===== src/rtl/ahb_pkg.sv =====
// Shared types for the AHB-Lite switch and its arbiters.
//   HTRANS_state : AHB transfer type encoding
//   ARB_FIXED/RR : arbitration mode selectors
//   arb_state_t  : switch grant FSM states
package ahb_pkg;

  typedef enum logic [1:0] {
    IDLE   = 2'b00,
    BUSY   = 2'b01,
    NONSEQ = 2'b10,
    SEQ    = 2'b11
  } HTRANS_state;

  localparam logic ARB_FIXED = 1'b0;
  localparam logic ARB_RR    = 1'b1;

  typedef enum logic [1:0] {
    ARB_IDLE,
    ARB_GRANT,
    ARB_RELEASE
  } arb_state_t;

endpackage


===== src/rtl/rr_arbiter_comb.sv =====
// Combinational N-way arbiter, fixed-priority or round-robin.
//   req   : request vector
//   ptr   : round-robin start index (ignored in fixed mode)
//   mode  : ARB_FIXED (lowest index wins) or ARB_RR (first at/after ptr)
//   win   : winning index, valid only when valid=1
//   valid : at least one request present
module rr_arbiter_comb
  import ahb_pkg::*;
#(
  parameter int N     = 3,
  parameter int IDX_W = $clog2(N)
) (
  input  logic [N-1:0]     req,
  input  logic [IDX_W-1:0] ptr,
  input  logic             mode,
  output logic [IDX_W-1:0] win,
  output logic             valid
);

  always_comb begin
    int base;
    int idx;
    win   = '0;
    valid = 1'b0;
    idx   = 0;
    base  = (mode == ARB_RR) ? int'(ptr) : 0;
    // Scan N slots starting at base; first hit wins.
    for (int i = 0; i < N; i++) begin
      idx = base + i;
      if (idx >= N) idx = idx - N;
      if (!valid && req[idx]) begin
        valid = 1'b1;
        win   = IDX_W'(idx);
      end
    end
  end

endmodule


===== src/rtl/ahb_lite_switch_n.sv =====
// N-master AHB-Lite bus switch: grants the shared memory port to one master
// at a time by raising only that master's HREADY.
//   HCLK, HRESET  : clock, synchronous active-high reset
//   i_HTRANS      : per-master transfer type; NONSEQ is a request
//   i_slave_done  : per-master end-of-transaction pulse (owner's only counts)
//   o_HREADY      : one-hot or zero grant
//   o_grant_idx   : current owner, holds last value when idle
//   o_busy        : a grant is active
//   o_timeout     : one-cycle pulse when the watchdog revokes a grant
module ahb_lite_switch_n
  import ahb_pkg::*;
#(
  parameter int N_MASTERS      = 3,
  parameter int ARB_MODE       = 1,
  parameter int TIMEOUT_CYCLES = 256,
  parameter int IDX_W          = $clog2(N_MASTERS)
) (
  input  logic                          HCLK,
  input  logic                          HRESET,
  input  HTRANS_state [N_MASTERS-1:0]   i_HTRANS,
  input  logic [N_MASTERS-1:0]          i_slave_done,
  output logic [N_MASTERS-1:0]          o_HREADY,
  output logic [IDX_W-1:0]              o_grant_idx,
  output logic                          o_busy,
  output logic                          o_timeout
);

  // Counter only needs to reach TIMEOUT_CYCLES; with the watchdog off it
  // just wraps harmlessly.
  localparam int CNT_W = (TIMEOUT_CYCLES < 2) ? 1 : $clog2(TIMEOUT_CYCLES + 1);
  localparam logic [IDX_W-1:0] LAST = IDX_W'(N_MASTERS - 1);

  arb_state_t           state, state_nxt;
  logic [IDX_W-1:0]     ptr, ptr_nxt;
  logic [CNT_W-1:0]     wd_cnt, cnt_nxt;
  logic [IDX_W-1:0]     grant_nxt;
  logic [N_MASTERS-1:0] hready_nxt;
  logic                 busy_nxt, timeout_nxt;

  logic [N_MASTERS-1:0] req;
  logic [IDX_W-1:0]     arb_win;
  logic                 arb_valid;
  logic                 done_own, wd_hit;

  for (genvar g = 0; g < N_MASTERS; g++) begin : g_req
    assign req[g] = (i_HTRANS[g] == NONSEQ);
  end

  rr_arbiter_comb #(.N(N_MASTERS), .IDX_W(IDX_W)) u_arb (
    .req   (req),
    .ptr   (ptr),
    .mode  ((ARB_MODE == 1) ? ARB_RR : ARB_FIXED),
    .win   (arb_win),
    .valid (arb_valid)
  );

  assign done_own = i_slave_done[o_grant_idx];
  assign wd_hit   = (TIMEOUT_CYCLES != 0) && (wd_cnt == CNT_W'(TIMEOUT_CYCLES));

  always_comb begin
    state_nxt   = state;
    ptr_nxt     = ptr;
    cnt_nxt     = wd_cnt;
    grant_nxt   = o_grant_idx;
    hready_nxt  = o_HREADY;
    busy_nxt    = o_busy;
    timeout_nxt = 1'b0;
    case (state)
      ARB_IDLE: begin
        if (arb_valid) begin
          state_nxt  = ARB_GRANT;
          grant_nxt  = arb_win;
          hready_nxt = N_MASTERS'(1) << arb_win;
          busy_nxt   = 1'b1;
          cnt_nxt    = CNT_W'(1);
        end
      end
      ARB_GRANT: begin
        if (done_own || wd_hit) begin
          state_nxt   = ARB_RELEASE;
          hready_nxt  = '0;
          busy_nxt    = 1'b0;
          // done wins over a coincident timeout
          timeout_nxt = !done_own;
          ptr_nxt     = (o_grant_idx == LAST) ? '0 : o_grant_idx + IDX_W'(1);
        end else begin
          cnt_nxt = wd_cnt + CNT_W'(1);
        end
      end
      ARB_RELEASE: state_nxt = ARB_IDLE;
      default:     state_nxt = ARB_IDLE;
    endcase
  end

  always_ff @(posedge HCLK) begin
    if (HRESET) begin
      state       <= ARB_IDLE;
      ptr         <= '0;
      wd_cnt      <= '0;
      o_grant_idx <= '0;
      o_HREADY    <= '0;
      o_busy      <= 1'b0;
      o_timeout   <= 1'b0;
    end else begin
      state       <= state_nxt;
      ptr         <= ptr_nxt;
      wd_cnt      <= cnt_nxt;
      o_grant_idx <= grant_nxt;
      o_HREADY    <= hready_nxt;
      o_busy      <= busy_nxt;
      o_timeout   <= timeout_nxt;
    end
  end

endmodule


===== config.mk =====
export PLATFORM = ihp-sg13g2
export DESIGN_NAME = ahb_lite_switch_n
export DESIGN_NICKNAME = d
export VERILOG_FILES = /design/src/rtl/ahb_pkg.sv /design/src/rtl/rr_arbiter_comb.sv /design/src/rtl/ahb_lite_switch_n.sv
export SDC_FILE = /design/constraint.sdc
export NUM_CORES = 1
export LEC_CHECK = 0
export BUFFER_PORTS_ARGS = -buffer_cell sg13g2_buf_2
export CAP_MARGIN = 20
export CELL_PAD_IN_SITES_DETAIL_PLACEMENT = 1
export CELL_PAD_IN_SITES_GLOBAL_PLACEMENT = 1
export CORE_UTILIZATION = 47
export CTS_CLUSTER_DIAMETER = 150
export CTS_CLUSTER_SIZE = 7
export DETAILED_ROUTE_END_ITERATION = 10
export MAX_ROUTING_LAYER = Metal4
export PLACE_DENSITY_LB_ADDON = 0.08
export SETUP_SLACK_MARGIN = 0.2
export SKIP_CTS_REPAIR_TIMING = 1
export SLEW_MARGIN = 0
export SYNTH_ARGS = -nofsm -noshare
export SYNTH_HDL_FRONTEND = slang
export SYNTH_SLANG_ARGS = --single-unit
export TNS_END_PERCENT = 5

===== constraint.sdc =====
create_clock -name HCLK -period 2.45 [get_ports HCLK]
set_clock_uncertainty 0.15 [all_clocks]
set_input_delay 0.3675 -clock HCLK [delete_from_list [all_inputs] [get_ports HCLK]]
set_output_delay 0.3675 -clock HCLK [all_outputs]
set_load 0.03 [all_outputs]

# Yosys cells after proc, flatten, opt, wreduce, memory -nomap -nowiden
# Cells that the tools add are included.
[classes]
add_sub_neg = 7
order_cmp = 7
eq_ne = 9
shifts = 1
n_mux = 33
bitwise_logic = 2
reduce_logical = 14
[op_table]
columns = ["operator", "n"]
rows = [
  ["$lt A32 B4 Y1 const B", 3],
  ["$mux W32", 3],
  ["$ge A32 B3 Y1 const B", 2],
  ["$sub A32 B3 Y32 const B", 2],
  ["$mux W9", 2],
  ["$pmux W9 S2", 1],
  ["$mux W1", 12],
  ["$mux W2", 6],
  ["$add A9 B1 Y9 const B", 1],
  ["$eq A9 B9 Y1 const B", 1],
  ["$bmux W1 S2", 4],
  ["$eq A2 B2 Y1 const B", 4],
  ["$mux W3", 2],
  ["$ne A2 B2 Y1 const B", 3],
  ["$pmux W3 S2", 1],
  ["$reduce_and A2 Y1", 3],
  ["$reduce_and A3 Y1", 2],
  ["$pmux W2 S2", 1],
  ["$add A2 B1 Y3 const B", 1],
  ["$add A2 B2 Y3 const B", 1],
  ["$logic_not A1 Y1", 3],
  ["$lt A2 B3 Y1 const B", 1],
  ["$reduce_or A3 Y1", 1],
  ["$shl A1 B2 Y3 const A", 1],
  ["other kinds (10)", 12],
]
[totals]
regBits = 20
in_bits = 11
output_inout_bits = 7
word_cells = 80

# Logic depth before layout (Yosys ltp)
# Gate-level depths: netlist (run 1).
[logic_depth]
ltp_word = 15
depth_mapped = 6
depth_no_buf = 5

# Hierarchy
# From an unflattened synthesis (run 1), not the netlist that was laid out.
[hier_totals]
cells_unflattened = 123
hier_area_um2 = 1970.4
[modules_own_cells]
columns = ["mod", "n_inst", "cells_per_inst", "area_per_inst_um2", "seq_area_each_um2"]
rows = [
  ["ahb_lite_switch_n", 1, 111, 1854.3, 979.8],
  ["rr_arbiter_comb", 1, 12, 116.1, 0.0],
]

# Worst setup path before layout (run 1)
# OpenSTA, ideal clock, no wires.
[synth_timing]
kind = "input -> register"
startpoint = "in i_slave_done[0]"
endpoint = "reg wd_cnt[4]"
setup_time_ps = 124
t_arrival_ps = 1064
t_required_ps = 2176
path_slack_ps = 1112
cell_stages = 6
n_path_buf = 1
cell_sequence = "mux2_1 a221oi_1 buf_4 nand4_1 xor2_1 nor2_1"
[synth_between]
elab_chain_cells = 5
[synth_lines]
columns = ["element", "line_no", "text"]
rows = [
  ["from (decl)", "ahb_lite_switch_n.sv:21", "input logic [N_MASTERS-1:0] i_slave_done,"],
  ["$bmux W1 S2", "ahb_lite_switch_n.sv:57", "assign done_own = i_slave_done[o_grant_idx];"],
  ["$mux W1 (implied by the code)", "ahb_lite_switch_n.sv:57", ""],
  ["$logic_or A1 B1 Y1", "ahb_lite_switch_n.sv:79", "if (done_own || wd_hit) begin"],
  ["$ne A2 B2 Y1 (no line)", "n/a", ""],
  ["$reduce_and A3 Y1 (no line)", "n/a", ""],
  ["to (signal assigned)", "ahb_lite_switch_n.sv:107", "wd_cnt <= cnt_nxt;"],
  ["to (decl)", "ahb_lite_switch_n.sv:35", "logic [CNT_W-1:0] wd_cnt, cnt_nxt;"],
]
# No other way between the ends. The select of a mux whose other input is x is not followed.
# A chain may end at the register's enable or synchronous reset.

# Final worst setup path (run 1)
[layout_timing]
startpoint = "reg o_grant_idx[1]"
endpoint = "reg wd_cnt[8]"
[layout_between]
elab_chain_cells = 5
[layout_lines]
columns = ["element", "line_no", "text"]
rows = [
  ["from (decl)", "ahb_lite_switch_n.sv:23", "output logic [IDX_W-1:0] o_grant_idx,"],
  ["from (signal assigned)", "ahb_lite_switch_n.sv:108", "o_grant_idx <= grant_nxt;"],
  ["$bmux W1 S2", "ahb_lite_switch_n.sv:57", ""],
  ["$mux W1 (implied by the code)", "ahb_lite_switch_n.sv:57", ""],
  ["$logic_or A1 B1 Y1", "ahb_lite_switch_n.sv:79", ""],
  ["$ne A2 B2 Y1 (no line)", "n/a", ""],
  ["$reduce_and A3 Y1 (no line)", "n/a", ""],
]
# No other way between the ends. The select of a mux whose other input is x is not followed.

==> flow_summary.toml, run 1 <==
[run_status]
outcome = "finished clean"

[critical_path]
critPathLaunchType = "flip-flop"
arrival_ns = 1.47
path_buf_inv = 1
cpMaxStageDelayCell = "a221oi_1"
path_cells = "mux2_1 -> a221oi_1 -> buf_1 -> nand4_1 -> xor2_1 -> nor2_1"
path_max_fanout = 6
slowest_delay_ns = 0.34
r2r_slack_ns = 0.90
worstSetupPathType = "flip-flop to flip-flop"
path_delay_family = "compound AO/OA/AOI/OAI gates"
critPathCaptureType = "flip-flop"
cp.required_ns = 2.37

[clocking]
htreeDepth = 2
cts.clk_slew.worst_paths_ns = 0.07
cts_sinks = 20
cts_buffer_depth = 2
cts_buffers = 5
clock_latency_ns = 0.20
root_buffer = "buf_2"
cts_tree = "built"

[sta]
rsz0062_at_grt = "false"
fin_ws_ns = 0.902
setup_viol = 0
report.final.slew_viol_count = 0
slew_headroom = 0.858
max_clock_freq_mhz = 646
drv_fanout = 0
fin_crit_ns = 1.55
hold_violations = 0
tightest_slew_ns = 0.355
timing.final.crit_share = 0.632
setup_total_negative_slack_ns = 0

[logic_synthesis]
syn-cell-area_mm2 = 0.00186
yosysSeqAreaShare = 0.526
ys_dominant_reg_cell = "dfrbpq_1"
synth_warnings = 1
syn_inst = 111
synth.distinct_cells = 25
syn_area_per_cell_um2 = 16.8
yosysTopAreaCellShare = 0.526
synth-seq-cells = 20
synth_top_area_cell = "dfrbpq_1"
synth_area_leaders = "dfrbpq_1 53%, a21oi_1 5.8%, xor2_1 5.5%"

[detailed_routing]
drt_first_pass_iters = 4
ant_nets = 0
dr_total_vias = 808
wl_per_cell_um = 21.2
drt-initial-drc-count = 45
wirelength_mm = 3.24
routed_via_density = 5.28
drc_errors = 0

[cells_and_area]
drive_gt1_frac = 0.157
nets = 166
layout_common_cells = "22 x buf_2, 20 x dfrbpq_1, 20 x tiehi, 12 x nor2_1, 12 x a21oi_1"
mostFrequentLayoutCell = "buf_2"
n_antenna_cell = 0
stdcell_count = 153
synthToLayoutAreaGrowth_pct = 18.0
fillCellCount = 275

[floorplanning]
die_x_um = 97.9
taps = 0
start_util = 0.493
fp-row-count = 16
die_h_um = 97.9
die_area_mm2 = 0.00959
core-area_mm2 = 0.00377
io_pins = 18

[grt]
grt_use_total = 0.0765
grt_pass1_wl_mm = 5.52
grt_antenna_before_repair = 0
grt_max_degree = 9
grt_pass1_vias = 914
grt_overflow = 0

[power_and_ir_drop]
leakage_nw = 86.1
power_per_cell_area_mw_per_mm2 = 296
vdd_ir_drop_max_mv = 3.68

[flow_run]
max_cap_violations = 0

[placed_design]
io_buffers = 17
dp_cells = 148
routabilityCongestion = 0.560
dp_hpwl_mm = 2.64
pre_cts_ws_ns = 0.768

[hold_path]
holdCritPathClass = "flip-flop to flip-flop"
Yosys cell counts, types with 2 or more instances:
master and n:
nand4_1 5, xor2_1 7, nand2b_1 10, nand2_1 6
nand3b_1 4, dfrbpq_1 20, and2_1 3, inv_1 3
nand3_1 3, o21ai_1 3, nor3_1 3, nor2b_1 7
mux2_1 2, or2_1 2, nor2_1 12, a21oi_1 12
kinds of logic (layout without fill, tap and decap cells):
logic type,Yosys count,in the layout,synth area share
DFF,20,20,0.526
buffers and inverters,6,29,0.0253
other,1,20,0.00390
xor gates and xnor gates,7,7,0.0546
and+or+nand+nor,57,57,0.276
muxes,2,2,0.0195
AOI/OAI and AO/OA,18,18,0.0945
layout make-up:
type                       count  area (µm²)  area share
inverter                       3        16.3     0.00743
clock buffer                   5        45.4      0.0206
tie                           20         145      0.0661
multi-input combinational     84         827       0.377
sequential                    20         980       0.446
timing repair buffer          21         183      0.0834
per-stage QoR:
stage,power [mW],hold WS (ns),utilization,instance area [µm²]
3_5_place_dp,0.550,0.141,0.570,2150
2_1_floorplan,0.525,0.105,-,2000
3_3_place_gp,0.546,0.131,0.570,2150
4_1_cts,0.653,0.156,0.582,2200
6_report,0.650,0.147,0.582,2200
5_1_grt,0.676,0.172,0.582,2200
report_power, final:
group,internal (mW),switching (mW)
clock network,0.0406,0.0666
registers,0.460,0.00806
logic,0.0312,0.0434
total,0.531,0.118
state kept, by name (all words and copies together), names as in the netlist:
| name | count |
|---|---|
| wd_cnt | 9 |
| o_HREADY | 3 |
| o_grant_idx | 2 |
| ptr | 2 |
| state | 2 |
| o_busy | 1 |
| o_timeout | 1 |
layer usage:
layer	GRT usage	wire length, µm	share of wire	vias to the layer above
Metal4	0	44	0.014	0
Metal2	0.141	1790	0.55	342
Metal3	0.0851	1410	0.43	12
Metal5	-	0	0	-
Metal1	-	-	-	454
path summary, 6_finish.rpt:
path                                   to            from  cells past startpoint
worst max register to register  wd_cnt[8]  o_grant_idx[1]                      6
worst min register to register   state[0]        state[1]                      1
worst max-delay path            wd_cnt[8]  o_grant_idx[1]                      6
worst min-delay path             state[0]        state[1]                      1
worst register-to-register path, stage delays in order, from the launching register on:
cell      delay, ns
dfrbpq_1       0.23
mux2_1         0.19
a221oi_1       0.34
buf_1          0.19
nand4_1        0.14
xor2_1         0.12
nor2_1         0.06
(Power assumes the default switching activity.)
==> inputs of run 2 (changes only) <==
--- a/config.mk
+++ b/config.mk
@@ -9,7 +9,7 @@
 export CAP_MARGIN = 20
 export CELL_PAD_IN_SITES_DETAIL_PLACEMENT = 1
 export CELL_PAD_IN_SITES_GLOBAL_PLACEMENT = 1
-export CORE_UTILIZATION = 47
+export CORE_UTILIZATION = 40
 export CTS_CLUSTER_DIAMETER = 150
 export CTS_CLUSTER_SIZE = 7
 export DETAILED_ROUTE_END_ITERATION = 10
==> constraint.sdc (replaced) <==
create_clock -name HCLK -period 1.3 [get_ports HCLK]
set_clock_uncertainty 0.15 [all_clocks]
set_input_delay 0.195 -clock HCLK [delete_from_list [all_inputs] [get_ports HCLK]]
set_output_delay 0.195 -clock HCLK [all_outputs]
set_load 0.03 [all_outputs]
==> run 2 against run 1 <==
Utilization decreased by 3.9 points. Sequential share of layout area shrank 3.0 points. Via count up 10%. Combinational power rose by 120%. First-iteration DRC count is 6.7% higher. Worst hold slack worse by 0.077 ns. Clock-buffer cell count up 3. Design area grew 7.5%. Routed wire length grew 11%. Critical endpoint unchanged. Largest cell class unchanged. Largest power group unchanged.
==> flow_summary.toml, run 2 (same netlist as run 1, synthesis figures left out) <==
[cells_and_area]
n_antenna_cell = 0
fillCellCount = 310
synthToLayoutAreaGrowth_pct = 26.9
fin_area_mm2 = 0.00236
stdcell_count = 167
mostFrequentLayoutCell = "buf_2"
max_flop_register = "wd_cnt"
largest_register_ff_count = 9
nets = 177
reg_top3 = "wd_cnt x9, o_HREADY x3"
layout_common_cells = "25 x buf_2, 20 x tiehi, 19 x dfrbpq_1, 12 x nor2_1, 12 x a21oi_1"
drive_gt1_frac = 0.186

[sta]
slew_headroom = 0.917
drv_fanout = 0
timing.final.crit_share = 0.974
tightest_slew_ns = 0.208
setup_viol = 0
rsz0062_at_grt = "true"
hold_violations = 0
fin_crit_ns = 1.27
max_clock_freq_mhz = 790
report.final.slew_viol_count = 0
hold_ws_ns = 0.0697

[grt]
grt_antenna_before_repair = 0
grt_pass1_wl_mm = 5.80
grt_overflow = 0
grt_pass1_vias = 940
grt_use_total = 0.0717
grt_max_degree = 9

[critical_path]
cp.depth = 6
cp.required_ns = 1.23
r2r-start = "o_grant_idx[1]"
r2r_slack_ns = 0.03
cpMaxStageDelayCell = "dfrbpq_2"
critPathLaunchType = "flip-flop"
slowest_delay_ns = 0.20
rr_worst_depth = 6
path_max_fanout = 8
critPathCaptureType = "flip-flop"
arrival_ns = 1.20
path_delay_family = "flip-flops"
path_buf_inv = 1
worstSetupPathType = "flip-flop to flip-flop"
r2r-end = "wd_cnt[8]"
path_cells = "mux2_1 -> a221oi_1 -> buf_2 -> nand4_1 -> xor2_1 -> nor2_1"

[hold_path]
hold_end = "o_grant_idx[1]"
hp-start = "HRESET"
holdCritPathClass = "input pin to flip-flop"
hold-path-cell-count = 3

[floorplanning]
start_util = 0.428
io_pins = 18
die_area_mm2 = 0.0107
taps = 0
die_h_um = 103
core-area_mm2 = 0.00435
fp-row-count = 17
die_x_um = 103

[detailed_routing]
wl_per_cell_um = 21.5
drc_errors = 0
wl_metal4_um = 25
ant_nets = 0
dr_total_vias = 890
drt-metal2-wl_mm = 2.01
highest_layer = "Metal4"
drt-initial-drc-count = 48
routed_via_density = 5.33
drt_first_pass_iters = 3
metal3_wirelength_mm = 1.56
wirelength_mm = 3.60

[power_and_ir_drop]
vdd_ir_drop_max_mv = 2.77
power_per_cell_area_mw_per_mm2 = 545
leakage_nw = 117

[clocking]
htreeDepth = 2
cts_buffers = 5
cts.clk_slew.worst_paths_ns = 0.06
clock_latency_ns = 0.20
cts_tree = "built"
root_buffer = "buf_2"
cts_buffer_depth = 2
cts_sinks = 20

[flow_run]
max_cap_violations = 0

[placed_design]
io_buffers = 17
dp_hpwl_mm = 2.75
place_area_mm2 = 0.00222
routabilityCongestion = 0.558
dp_cells = 155

[run_status]
outcome = "finished clean"
-- run 2: metal layers --
metal / vias to the layer above / global-route usage
Metal1: 482 / -
Metal2: 404 / 0.134
Metal3: 4 / 0.0788
Metal4: 0 / 0
Metal5: - / -
-- run 2: area by class of cell --
class / instances / area (µm²) / area share
repair buffers: 32 / 312 / 0.132
inverters: 3 / 16.3 / 0.00691
multi-input cells: 84 / 840 / 0.356
flip-flops and latches: 20 / 982 / 0.416
clock buffers: 8 / 67.1 / 0.0284
tie cells: 20 / 145 / 0.0614
-- run 2: report_power, final --
| part | internal (mW) | switching, mW |
|---|---|---|
| Sequential | 0.866 | 0.0157 |
| Combinational | 0.0755 | 0.0881 |
| Clock | 0.102 | 0.140 |
-- run 2: how the worst max path moves through the flow --
stage,from,slack [ns],end
6_report,o_grant_idx[1],0.03,wd_cnt[8]
2_1_floorplan,o_grant_idx[1],0.07,wd_cnt[5]
4_1_cts,o_grant_idx[1],0.03,wd_cnt[8]
3_5_place_dp,i_slave_done[0],0.01,wd_cnt[8]
5_1_grt,o_grant_idx[1],-0.06,wd_cnt[8]
3_3_place_gp,i_slave_done[2],0.04,wd_cnt[8]
-- run 2: per-stage QoR --
stage                     utilization  setup WS (ns)  TNS [ns]  total power [mW]
after CTS                       0.527         0.0303         0              1.29
final                           0.543         0.0342         0              1.29
after detailed placement        0.511         0.0112         0              1.05
after global placement          0.511         0.0431         0              1.05
after global routing            0.543        -0.0566    -0.115              1.34
after floorplan                     -         0.0679         0             0.990
-- run 2: worst register-to-register path, stage delays in order (launching register included) --
cell,delay [ns]
dfrbpq_2,0.20
mux2_1,0.17
a221oi_1,0.14
buf_2,0.14
nand4_1,0.14
xor2_1,0.14
nor2_1,0.06
==> inputs of run 3 (changes only) <==
--- a/config.mk
+++ b/config.mk
@@ -13,6 +13,7 @@
 export CTS_CLUSTER_DIAMETER = 150
 export CTS_CLUSTER_SIZE = 7
 export DETAILED_ROUTE_END_ITERATION = 10
+export HOLD_SLACK_MARGIN = 0.12
 export MAX_ROUTING_LAYER = Metal4
 export PLACE_DENSITY_LB_ADDON = 0.08
 export SETUP_SLACK_MARGIN = 0.2
==> run 3 against run 2 <==
Register-to-register slack is essentially flat. Global-route usage is the same. Sequential cell count is the same. Critical endpoint unchanged. Largest cell class unchanged.
==> flow_summary.toml, run 3 (same netlist as run 1, synthesis figures left out) <==
[run_status]
outcome = "finished clean"

[detailed_routing]
drt_first_pass_iters = 4
routed_via_density = 5.27
wl_per_cell_um = 21.3
drc_errors = 0
wirelength_mm = 3.51
dr_total_vias = 869
drt-initial-drc-count = 31
ant_nets = 0

[grt]
grt_pass1_wl_mm = 5.80
grt_use_total = 0.0717
grt_antenna_before_repair = 0
grt_pass1_vias = 940
grt_max_degree = 9
grt_overflow = 0

[clocking]
clock_latency_ns = 0.20
root_buffer = "buf_2"
cts_sinks = 20
cts.clk_slew.worst_paths_ns = 0.07
cts_buffers = 5
htreeDepth = 2
cts_buffer_depth = 2
cts_tree = "built"

[critical_path]
path_buf_inv = 1
worstSetupPathType = "flip-flop to flip-flop"
critPathLaunchType = "flip-flop"
slowest_delay_ns = 0.20
r2r-end = "wd_cnt[8]"
r2r_slack_ns = 0.03
arrival_ns = 1.19
path_cells = "mux2_1 -> a221oi_1 -> buf_2 -> nand4_1 -> xor2_1 -> nor2_1"
critPathCaptureType = "flip-flop"
cpMaxStageDelayCell = "dfrbpq_2"
cp.required_ns = 1.23
path_delay_family = "flip-flops"
path_max_fanout = 8
rr_worst_depth = 6
r2r-start = "o_grant_idx[1]"

[cells_and_area]
layout_common_cells = "25 x buf_2, 20 x tiehi, 19 x dfrbpq_1, 12 x nor2_1, 12 x a21oi_1"
utilization = 0.536
fin_area_mm2 = 0.00233
reg_top3 = "wd_cnt x9, o_HREADY x3"
max_flop_register = "wd_cnt"
synthToLayoutAreaGrowth_pct = 25.1
drive_gt1_frac = 0.188
nets = 175
largest_register_ff_count = 9
mostFrequentLayoutCell = "buf_2"
fillCellCount = 312
n_antenna_cell = 0

[floorplanning]
die_area_mm2 = 0.0107
fp-row-count = 17
start_util = 0.428
die_x_um = 103
taps = 0
core-area_mm2 = 0.00435
die_h_um = 103
io_pins = 18

[sta]
hold_ws_ns = 0.161
fin_crit_ns = 1.27
report.final.slew_viol_count = 0
tightest_slew_ns = 0.209
setup_viol = 0
drv_fanout = 0
hold_violations = 0
timing.final.crit_share = 0.973
max_clock_freq_mhz = 790
rsz0062_at_grt = "true"
slew_headroom = 0.917

[power_and_ir_drop]
p_clk_frac = 0.188
sw_frac_of_total = 0.188
power_switching_uw = 241
vdd_ir_drop_max_mv = 3.38
internal-power_mw = 1.04
p_comb_frac = 0.125
power_per_cell_area_mw_per_mm2 = 550
seqPwrFrac = 0.687
leakage_nw = 119

[placed_design]
io_buffers = 17
place_area_mm2 = 0.00222
dp_hpwl_mm = 2.75
routabilityCongestion = 0.558

[hold_path]
holdCritPathClass = "flip-flop to flip-flop"
hp-start = "state[1]"
hold-path-cell-count = 1
hold_end = "state[0]"

[flow_run]
max_cap_violations = 0
-- run 3: cell count changes in the layout (fill, tap and decap cells not counted), sizes merged --
cell / change
dlygate4sd3: -2
-- run 3: final cells by class --
cell class	count	area (µm²)	share of cell area
tie	20	145	0.0623
clock buffer	8	67.1	0.0288
sequential	20	982	0.421
inverter	3	16.3	0.00701
timing repair buffer	30	279	0.120
multi-input combinational	84	840	0.361
-- run 3: worst max path at each step --
stage,startpoint,to,slack (ns),cells past startpoint
global route,o_grant_idx[1],wd_cnt[8],-0.06,6
floorplan,o_grant_idx[1],wd_cnt[5],0.07,6
CTS,o_grant_idx[1],wd_cnt[8],0.03,6
detailed placement,i_slave_done[0],wd_cnt[8],0.01,7
finish,o_grant_idx[1],wd_cnt[8],0.03,6
global placement,i_slave_done[2],wd_cnt[8],0.04,7
-- run 3: power by group through the flow --
stage / logic [mW] / registers, mW / clock network [mW]
after floorplan: 0.0819 / 0.908 / 0
after global placement: 0.151 / 0.895 / 0
after detailed placement: 0.154 / 0.895 / 0
after CTS: 0.155 / 0.879 / 0.258
after global routing: 0.176 / 0.880 / 0.284
final: 0.160 / 0.881 / 0.242
-- run 3: per-layer routing --
| metal | routed length (µm) | up-vias | GRT usage | share of wire |
|---|---|---|---|---|
| Metal2 | 1950 | 388 | 0.134 | 0.56 |
| Metal3 | 1530 | 4 | 0.0788 | 0.44 |
| Metal5 | 0 | - | - | 0 |
| Metal4 | 25 | 0 | 0 | 0.0071 |
| Metal1 | - | 477 | - | - |
-- run 3: stage by stage --
| step | worst slack [ns] | cells | setup TNS, ns | power (mW) |
|---|---|---|---|---|
| finish | 0.0346 | 165 | 0 | 1.28 |
| global route | -0.0566 | 165 | -0.132 | 1.34 |
| CTS | 0.0303 | 163 | 0 | 1.29 |
| detailed placement | 0.0112 | 155 | 0 | 1.05 |
| global placement | 0.0431 | 155 | 0 | 1.05 |
| floorplan | 0.0679 | 130 | 0 | 0.990 |
